File: src/rtl/ucsbece154a_controller.sv
// Multicycle RV32I-subset control unit: Moore FSM sequencing fetch/decode/execute/writeback,
// plus combinational ALU and immediate decoders driven straight from the instruction fields.
module ucsbece154a_controller (
  input  logic       clk,
  input  logic       rst_n,
  input  logic [6:0] op_i,
  input  logic [2:0] funct3_i,
  input  logic       funct7b5_i,
  input  logic       zero_i,
  output logic       pcwrite_o,
  output logic       adrsrc_o,
  output logic       memwrite_o,
  output logic       irwrite_o,
  output logic [1:0] resultsrc_o,
  output logic [2:0] alucontrol_o,
  output logic [1:0] alusrca_o,
  output logic [1:0] alusrcb_o,
  output logic [1:0] immsrc_o,
  output logic       regwrite_o
);

  localparam logic [6:0] OpLw   = 7'b0000011;
  localparam logic [6:0] OpSw   = 7'b0100011;
  localparam logic [6:0] OpR    = 7'b0110011;
  localparam logic [6:0] OpI    = 7'b0010011;
  localparam logic [6:0] OpBeq  = 7'b1100011;
  localparam logic [6:0] OpJal  = 7'b1101111;

  typedef enum logic [3:0] {
    StFetch, StDecode, StMemAdr, StMemRead, StMemWb, StMemWrite,
    StExecR, StExecI, StAluWb, StJal, StBeq
  } state_e;

  typedef enum logic [1:0] {AluOpAdd, AluOpSub, AluOpFunct} aluop_e;

  state_e state_q, state_d;
  aluop_e aluop;
  logic   pcupdate, branch, irwrite, memwrite, regwrite;

  always_ff @(posedge clk or negedge rst_n) begin
    if (!rst_n) state_q <= StFetch;
    else        state_q <= state_d;
  end

  always_comb begin
    state_d = StFetch;
    case (state_q)
      StFetch:  state_d = StDecode;
      StDecode: begin
        case (op_i)
          OpLw, OpSw: state_d = StMemAdr;
          OpR:        state_d = StExecR;
          OpI:        state_d = StExecI;
          OpJal:      state_d = StJal;
          OpBeq:      state_d = StBeq;
          default:    state_d = StFetch;  // unsupported opcode retires as a no-op
        endcase
      end
      // IR is frozen outside FETCH, so the live opcode still names this instruction.
      StMemAdr:  state_d = (op_i == OpSw) ? StMemWrite : StMemRead;
      StMemRead: state_d = StMemWb;
      StExecR, StExecI, StJal: state_d = StAluWb;
      default:   state_d = StFetch;
    endcase
  end

  always_comb begin
    pcupdate    = 1'b0;
    branch      = 1'b0;
    irwrite     = 1'b0;
    memwrite    = 1'b0;
    regwrite    = 1'b0;
    adrsrc_o    = 1'b0;
    resultsrc_o = 2'b00;
    alusrca_o   = 2'b00;
    alusrcb_o   = 2'b00;
    aluop       = AluOpAdd;
    case (state_q)
      StFetch: begin
        irwrite     = 1'b1;
        alusrcb_o   = 2'b10;
        resultsrc_o = 2'b10;
        pcupdate    = 1'b1;
      end
      StDecode: begin
        alusrca_o = 2'b01;
        alusrcb_o = 2'b01;
      end
      StMemAdr: begin
        alusrca_o = 2'b10;
        alusrcb_o = 2'b01;
      end
      StMemRead: adrsrc_o = 1'b1;
      StMemWb: begin
        resultsrc_o = 2'b01;
        regwrite    = 1'b1;
      end
      StMemWrite: begin
        adrsrc_o = 1'b1;
        memwrite = 1'b1;
      end
      StExecR: begin
        alusrca_o = 2'b10;
        aluop     = AluOpFunct;
      end
      StExecI: begin
        alusrca_o = 2'b10;
        alusrcb_o = 2'b01;
        aluop     = AluOpFunct;
      end
      StAluWb: regwrite = 1'b1;
      StJal: begin
        alusrca_o = 2'b01;
        alusrcb_o = 2'b10;
        pcupdate  = 1'b1;
      end
      StBeq: begin
        alusrca_o = 2'b10;
        aluop     = AluOpSub;
        branch    = 1'b1;
      end
      default: ;
    endcase
    // Enables are gated by reset so nothing commits while the FSM is held in FETCH.
    pcwrite_o  = rst_n & (pcupdate | (branch & zero_i));
    irwrite_o  = rst_n & irwrite;
    memwrite_o = rst_n & memwrite;
    regwrite_o = rst_n & regwrite;
  end

  always_comb begin
    alucontrol_o = 3'b000;
    case (aluop)
      AluOpSub: alucontrol_o = 3'b001;
      AluOpFunct: begin
        case (funct3_i)
          3'b000:  alucontrol_o = (op_i[5] & funct7b5_i) ? 3'b001 : 3'b000;
          3'b010:  alucontrol_o = 3'b101;
          3'b110:  alucontrol_o = 3'b011;
          3'b111:  alucontrol_o = 3'b010;
          default: alucontrol_o = 3'b000;
        endcase
      end
      default: alucontrol_o = 3'b000;
    endcase
  end

  always_comb begin
    case (op_i)
      OpSw:    immsrc_o = 2'b01;
      OpBeq:   immsrc_o = 2'b10;
      OpJal:   immsrc_o = 2'b11;
      default: immsrc_o = 2'b00;
    endcase
  end

endmodule

File: config.mk
export PLATFORM = ihp-sg13g2
export DESIGN_NAME = ucsbece154a_controller
export DESIGN_NICKNAME = d
export VERILOG_FILES = /design/src/rtl/ucsbece154a_controller.sv
export SDC_FILE = /design/constraint.sdc
export NUM_CORES = 1
export LEC_CHECK = 0
export ABC_CLOCK_PERIOD_IN_PS = 800
export BUFFER_PORTS_ARGS = -buffer_cell sg13g2_buf_2
export CAP_MARGIN = 20
export CORE_AREA = 20 20 83 86
export DETAILED_ROUTE_END_ITERATION = 16
export DIE_AREA = 0 0 103 106
export PLACE_DENSITY = 0.55
export SLEW_MARGIN = 25
export SYNTH_ARGS = -nofsm -noshare
export SYNTH_HDL_FRONTEND = slang
export SYNTH_SLANG_ARGS = --single-unit
File: constraint.sdc
create_clock -name clk -period 0.8 [get_ports clk]
set_input_delay 0.04 -clock clk [delete_from_list [all_inputs] [get_ports clk]]
set_output_delay 0.04 -clock clk [all_outputs]
set_load 0.01 [all_outputs]
==> flow_summary.yaml, run 1 <==
route:
  avgRoutedWirePerCell_um: 22.4
  drcViolationCount: 0
  avgViaCountPerCell: 5.28
  vias: 649
  routed_wl_um: 2750
  drt_iter0_markers: 30
  ant_nets: 0
  drtPass1Iterations: 4
placed_design:
  dp_hpwl_um: 2210
  place_congestion: 0.570
  placed_area_mm2: 0.00118
  port_buffers: 29
  dp_slack_ps: 28.4
yosys:
  yosys-top-cells-area: "dfrbpq_1 22%, a21oi_1 6.0%, nand2b_1 6.0%"
  synth.distinct_cells: 24
  syn-num-nets: 88
  yosys_warnings: 1
  synth_seq_cells: 4
  seq_area_frac_synth_pct: 21.8
  synth_area_per_cell_um2: 12.2
  synth_top_area_share_pct: 21.8
  synth_top_area_cell: "dfrbpq_1"
  syn_area_um2: 900
  syn_inst: 74
sta:
  layout_setup_ws_ps: -72.6
  period_minus_slack_ps: 873
  rsz0062_at_grt: "true"
  final.setup_skew_ps: 2.43
  max_clock_freq_ghz: 1.15
  tightest_slew_ps: 169
  setup_viol: 12
  drv_slew: 0
  hold_viol: 0
  min_period_over_period_pct: 109
  fanout_violations: 0
  max-slew-margin-rel_pct: 93.3
floorplan:
  rows: 16
  fp.dieW_um: 103
  initial_utilization_pct: 23.8
  ios: 30
  core_mm2: 0.00377
  die_h_um: 106
  taps: 0
  die_area_mm2: 0.0109
cells_and_area:
  mostFrequentLayoutCells: "34 x buf_2, 13 x buf_1, 6 x buf_8"
  num_antenna_cells: 0
  fill_cells: 258
  drive_gt1_share_pct: 49.6
  multi_input_area_um2: 675
  largest_register_ffs: 4
  syn2layout_area_growth_pct: 61.7
  final_common_cell: "buf_2"
  area.sequential_um2: 203
  nets: 139
  finish.instance_area_mm2: 0.00146
  top_register: "state_q"
  top_regs: "state_q x4"
grt:
  grt_pass1_wl_um: 4130
  metal2_usage_pct: 8.09
  grt_antenna_before_repair: 0
  grt_max_degree: 7
  grt.metal4_usage_pct: 0
  grtUsagemetal3_pct: 6.12
  first_global_vias: 663
  grt.busiest_layer: "Metal2"
  track_usage_pct: 3.49
  overflow: 0
setup_path:
  critical_path_class: "flip-flop to output port"
  ff2ff_path_depth: 5
  cp.required_ps: 760
  r2r_end: "state_q[3]"
  startpoint_type: "flip-flop"
  crit_fanout: 4
  reg2reg_slack_ps: -30
  reg2reg_from: "state_q[0]"
  end_kind: "output port"
  arrival_ps: 830
power:
  p_sw_w: 0.000442
  combPwrFrac_pct: 61.5
  power.internal_w: 0.000826
  pwr-share-seq_pct: 28.6
  p_per_area_mw_per_mm2: 871
  p_clk_share_pct: 9.9
  power_leakage_nw: 153
  switching_share_pct: 34.9
  max-vdd-ir-drop_v: 0.0112
outcome:
  violations: "setup timing"
  status: "finished, violations left"
clocking:
  cts.sinks: 4
  clkTransAtPathRegs_ps: 30
  clockBufferDepth: 2
  cts_made_buffers: 3
  root_buffer: "buf_2"
  insertion_delay_ps: 140
  cts_max_level: 1
  hold_buffers: 0
  cts_tree: "done"
hold_path:
  hold_class: "input pin to async pin"
job:
  cap_violations: 0
-- cell usage after synthesis (all sizes together) --
cell / number
or2: 1
inv: 5
and2: 3
nor4: 4
o21ai: 5
nor3: 6
nand3b: 1
nand2b: 6
a21o: 2
nor2b: 7
nor2: 7
a221oi: 1
xor2: 2
xnor2: 2
buf: 4
nand3: 3
nand2: 5
dfrbpq: 4
a21oi: 6
-- power groups by stage --
stage	logic, W	clock network (W)	registers, W
floorplan	0.000377	0	0.000337
global placement	0.000555	0	0.000341
detailed placement	0.000555	0	0.000342
CTS	0.000655	0.000130	0.000356
global route	0.000837	0.000142	0.000366
finish	0.000780	0.000125	0.000363
-- layer usage --
metal   vias to the layer above  wire length, um  part of all wire (%)
Metal2                      294             1410                    51
Metal5                        -                0                     0
Metal3                        2             1330                    48
Metal1                      353                -                     -
Metal4                        0               12                  0.44
-- how the worst max path moves through the flow --
stage / slack (ps) / endpoint / cells past startpoint / start
finish: -70 / pcwrite_o / 5 / state_q[0]
detailed placement: 30 / pcwrite_o / 5 / state_q[1]
global route: -130 / pcwrite_o / 5 / state_q[0]
floorplan: 70 / state_q[3] / 5 / state_q[0]
global placement: 40 / pcwrite_o / 5 / state_q[1]
CTS: -60 / alucontrol_o[0] / 6 / state_q[3]
-- per-stage QoR --
| step | power [W] | hold slack, ps | setup TNS, ps | utilization, % | instances |
|---|---|---|---|---|---|
| after floorplan | 0.000713 | 119 | 0 | - | 74 |
| after global placement | 0.000896 | 253 | 0 | 31.3 | 108 |
| after detailed placement | 0.000897 | 255 | 0 | 31.3 | 108 |
| after CTS | 0.00114 | 121 | -314 | 35.2 | 118 |
| after global routing | 0.00135 | 114 | -1150 | 38.6 | 123 |
| final | 0.00127 | 124 | -409 | 38.6 | 123 |
-- cell families after synthesis --
| group | share of synthesized area, % |
|---|---|
| and+or+nand+nor | 46.2 |
| AOI/OAI and AO/OA | 15.5 |
| xor gates and xnor gates | 6.45 |
| buffers and inverters | 10.1 |
| DFF | 21.8 |
-- what timing repair did --
action | in CTS | in global routing
setup buffers | 7 | 5
gates resized for setup | 16 | 13
endpoints found under the setup margin | 13 | 15
pin swaps | 4 | 2
-- worst max-delay path, cell delays in order (launching register included) --
cell and delay (ps):
dfrbpq_2 220, nor2b_2 140, a21oi_1 40, and2_1 90, nor4_2 100, buf_2 120
-- layout make-up --
class                   count  share of cell area (%)
clock buffers               3                    1.87
inverters                   5                    2.24
multi-input cells          61                    46.4
flip-flops and latches      4                    14.0
repair buffers             50                    35.5
(Power assumes the default switching activity.)
==> run 2, diff against run 1 <==
Settings changed: SETUP_SLACK_MARGIN set to 0.4.
==> flow_summary.yaml, run 2 (synthesis gave the netlist of run 1 again) <==
route:
  avgViaCountPerCell: 5.20
  drt_iter0_markers: 28
  drcViolationCount: 0
  avgRoutedWirePerCell_um: 23.2
  metal3_length_um: 1340
  vias: 665
  ant_nets: 0
  metal2Wirelength_um: 1590
  drtPass1Iterations: 4
  routed_wl_um: 2970
  top_layer: "Metal4"
  metal4_length_um: 39
power:
  max-vdd-ir-drop_v: 0.00513
  p_per_area_mw_per_mm2: 776
  combPwrFrac_pct: 60.0
  pwr-share-seq_pct: 29.5
  p_sw_w: 0.000437
  switching_share_pct: 36.0
  p_clk_share_pct: 10.5
  power.internal_w: 0.000775
  power_leakage_nw: 147
setup_path:
  crit_chain: "nor2b_2, nor2b_2, a21oi_1, nor2_2, buf_2"
  max_stage_delay_ps: 200
  end_kind: "output port"
  critical_path_class: "flip-flop to output port"
  cpMaxStageDelayCell: "dfrbpq_2"
  critical_path.top_delay_family: "simple AND/OR/NAND/NOR gates"
  cpMostUsedCell: "nor2b_2"
  arrival_ps: 840
  cp.required_ps: 760
  startpoint_type: "flip-flop"
  crit_fanout: 5
  crit_buf_inv: 1
placed_design:
  port_buffers: 29
  dp_hpwl_um: 2150
  dp.cells: 107
  place_congestion: 0.550
sta:
  rsz0062_at_grt: "true"
  tightest_slew_ps: 152
  fanout_violations: 0
  drv_slew: 0
  period_minus_slack_ps: 877
  max-slew-margin-rel_pct: 93.9
  setup_viol: 12
  min_period_over_period_pct: 110
  final.setup_skew_ps: 1.43
  hold_viol: 0
  layout_setup_ws_ps: -76.6
  max_clock_freq_ghz: 1.14
grt:
  first_global_vias: 752
  grt_pass1_wl_um: 4810
  overflow: 0
  track_usage_pct: 3.98
  grt_antenna_before_repair: 0
  grt_max_degree: 8
clocking:
  root_buffer: "buf_2"
  cts_tree: "done"
  hold_buffers: 0
  clkTransAtPathRegs_ps: 30
  cts.sinks: 4
  insertion_delay_ps: 140
  cts_max_level: 1
  clockBufferDepth: 2
  cts_made_buffers: 3
cells_and_area:
  mostFrequentLayoutCells: "32 x buf_2, 18 x buf_1, 6 x nand2b_1"
  top_register: "state_q"
  num_antenna_cells: 0
  drive_gt1_share_pct: 49.2
  multi_input_area_um2: 688
  finish.utilization_pct: 41.4
  syn2layout_area_growth_pct: 73.6
  largest_register_ffs: 4
  stdcell_count: 128
  area.sequential_um2: 203
  final_common_cell: "buf_2"
  nets: 144
  fill_cells: 262
  top_regs: "state_q x4"
floorplan:
  ios: 30
  rows: 16
  fp.dieW_um: 103
  die_h_um: 106
  core_mm2: 0.00377
  taps: 0
  initial_utilization_pct: 23.8
  die_area_mm2: 0.0109
outcome:
  violations: "setup timing"
  status: "finished, violations left"
job:
  cap_violations: 0
hold_path:
  hold_class: "input pin to async pin"
run 2: layout make-up:
| cell class | count | area share (%) |
|---|---|---|
| multi-input cells | 61 | 44.0 |
| clock buffers | 3 | 1.74 |
| flip-flops and latches | 4 | 13.0 |
| repair buffers | 55 | 39.5 |
| inverters | 5 | 1.74 |
run 2: power groups by stage:
stage	Combinational (W)	Clock (W)	Sequential [W]
4_1_cts	0.000683	0.000128	0.000356
6_report	0.000727	0.000127	0.000358
3_3_place_gp	0.000545	0	0.000359
3_5_place_dp	0.000552	0	0.000363
2_1_floorplan	0.000404	0	0.000340
5_1_grt	0.000801	0.000141	0.000362
run 2: stage by stage:
stage / worst slack (ps) / instance area [um^2] / power, W / hold slack [ps] / setup TNS, ps
after floorplan: 72.8 / 953 / 0.000744 / 119 / 0
after global placement: 43.3 / 1190 / 0.000904 / 252 / 0
after detailed placement: 4.75 / 1190 / 0.000915 / 254 / 0
after CTS: -66.4 / 1530 / 0.00117 / 106 / -365
after global routing: -141 / 1560 / 0.00130 / 114 / -1320
final: -76.6 / 1560 / 0.00121 / 119 / -467
run 2: layer usage:
metal | vias up | GRT usage, %
Metal1 | 364 | -
Metal2 | 291 | 9.93
Metal3 | 10 | 6.48
Metal4 | 0 | 0
Metal5 | - | 0
run 2: what timing repair did:
| item | 4_1_cts | 5_1_grt |
|---|---|---|
| resized for setup | 20 | 7 |
| setup buffers | 17 | 1 |
| endpoints found under the setup margin | 20 | 20 |
| pin swaps | 9 | 6 |
| endpoints found under the hold margin | 0 | 0 |
run 2: worst paths after layout:
| path | startpoint | endpoint | slack [ps] | depth (start not counted) |
|---|---|---|---|---|
| worst max-delay path | state_q[0] | alusrcb_o[0] | -80 | 5 |
| worst min-delay path | rst_n | state_q[1] | 120 | 1 |
| worst max register to register | state_q[0] | state_q[3] | -20 | 5 |
| worst min register to register | state_q[3] | state_q[1] | 480 | 2 |
| max in group asynchronous | rst_n | state_q[2] | 660 | 1 |
| min in group clk | op_i[5] | state_q[0] | 140 | 3 |
==> run 3, diff against run 2 <==
Settings changed: HOLD_SLACK_MARGIN set to 0.06, PLACE_DENSITY 0.55 to 0.46.
==> flow_summary.yaml, run 3 (synthesis gave the netlist of run 1 again) <==
outcome:
  status: "finished, violations left"
  violations: "setup timing"
hold_path:
  hold_class: "input pin to flip-flop"
  hp-start: "op_i[5]"
setup_path:
  crit_fanout: 5
  startpoint_type: "flip-flop"
  cpMaxStageDelayCell: "dfrbpq_2"
  arrival_ps: 810
  max_stage_delay_ps: 200
  crit_buf_inv: 2
  startpoint: "state_q[0]"
  reg2reg_slack_ps: 30
  crit_chain: "buf_1, nor2b_2, a21oi_1, and2_1, nor4_2, buf_2"
  cp.required_ps: 760
  end_kind: "output port"
  critical_path_class: "flip-flop to output port"
  critical_path.top_delay_family: "simple AND/OR/NAND/NOR gates"
  reg2reg_from: "state_q[0]"
floorplan:
  die_area_mm2: 0.0109
  ios: 30
  die_h_um: 106
  fp.dieW_um: 103
  rows: 16
  core_mm2: 0.00377
  taps: 0
  initial_utilization_pct: 23.8
power:
  power.internal_w: 0.000825
  max-vdd-ir-drop_v: 0.00410
  combPwrFrac_pct: 61.8
  p_sw_w: 0.000433
  finalPower_w: 0.00126
  pwr-share-seq_pct: 28.2
  p_clk_share_pct: 10.0
  p_per_area_mw_per_mm2: 760
  switching_share_pct: 34.4
  power_leakage_nw: 145
clocking:
  root_buffer: "buf_2"
  insertion_delay_ps: 140
  hold_buffers: 0
  cts_made_buffers: 3
  clkTransAtPathRegs_ps: 40
  cts.sinks: 4
  cts_tree: "done"
  cts_max_level: 1
  clockBufferDepth: 2
grt:
  grt_antenna_before_repair: 0
  first_global_vias: 672
  grt_max_degree: 7
  track_usage_pct: 3.70
  overflow: 0
  grt_pass1_wl_um: 4330
route:
  vias: 623
  avgRoutedWirePerCell_um: 22.9
  drt_iter0_markers: 44
  drcViolationCount: 0
  routed_wl_um: 2930
  avgViaCountPerCell: 4.87
  ant_nets: 0
  drtPass1Iterations: 4
cells_and_area:
  multi_input_area_um2: 706
  finish.utilization_pct: 43.9
  fill_cells: 247
  final_common_cell: "buf_2"
  syn2layout_area_growth_pct: 84.1
  area.sequential_um2: 203
  nets: 144
  mostFrequentLayoutCells: "30 x buf_2, 16 x buf_1, 7 x buf_8"
  stdcell_count: 128
  top_register: "state_q"
  drive_gt1_share_pct: 54.7
  top_regs: "state_q x4"
  num_antenna_cells: 0
  largest_register_ffs: 4
sta:
  setup_viol: 10
  hold_viol: 0
  tightest_slew_ps: 138
  fanout_violations: 0
  rsz0062_at_grt: "true"
  whs_ps: 102
  final.setup_skew_ps: 5.81
  min_period_over_period_pct: 106
  drv_slew: 0
  max-slew-margin-rel_pct: 94.5
  period_minus_slack_ps: 848
  tns_ps: -246
  max_clock_freq_ghz: 1.18
  layout_setup_ws_ps: -48.1
placed_design:
  place_congestion: 0.532
  dp_hpwl_um: 2150
  dp.cells: 107
  port_buffers: 29
job:
  cap_violations: 0
run 3: changes by cell type in the layout (fill, tap and decap cells not counted), moves of 2 or more:
cell and change:
a21oi_1 -2, a21oi_2 +2, buf_1 -2, buf_2 -2, buf_8 +2
run 3: metrics by stage:
stage / instance area, um^2 / setup slack [ps]
2_1_floorplan: 953 / 72.8
3_3_place_gp: 1180 / 52.5
3_5_place_dp: 1180 / 50.3
4_1_cts: 1550 / -42.0
5_1_grt: 1660 / -116
6_report: 1660 / -48.1
run 3: repair_timing:
action | in CTS | in global routing
resized for setup | 28 | 14
pin swaps | 11 | 10
endpoints found under the setup margin | 20 | 20
setup buffers | 15 | 3
gates cloned | 0 | 0
run 3: power groups by stage:
stage                     Sequential, W  Combinational (W)  Clock, W
after floorplan                0.000340           0.000404         0
after global placement         0.000349           0.000561         0
after detailed placement       0.000352           0.000556         0
after CTS                      0.000353           0.000719  0.000127
after global routing           0.000360           0.000849  0.000144
final                          0.000355           0.000778  0.000126
run 3: final timing paths:
path / endpoint / depth (start not counted)
worst max-delay path: pcwrite_o / 6
worst min-delay path: state_q[0] / 3
worst max register to register: state_q[3] / 5
worst min register to register: state_q[0] / 2
max in group asynchronous: state_q[3] / 1
min in group asynchronous: state_q[0] / 1
run 3: layout make-up:
class,count,area share [%]
clock buffer,3,1.64
sequential,4,12.3
timing repair buffer,55,41.7
multi-input combinational,61,42.6
inverter,5,1.75
run 3: per-layer routing:
layer   share of wire (%)  global-route usage [%]  routed length (um)
Metal2                 56                    9.24                1640
Metal5                  0                       0                   0
Metal4               0.17                       0                   5
Metal3                 44                    6.02                1280
run 3: worst reg2reg max path, delay by kind of cell (launching register included):
kind	cells	stage delay (ps)
buf+inv	1	90
simple gates	2	260
compound gates	2	90
flops	1	200
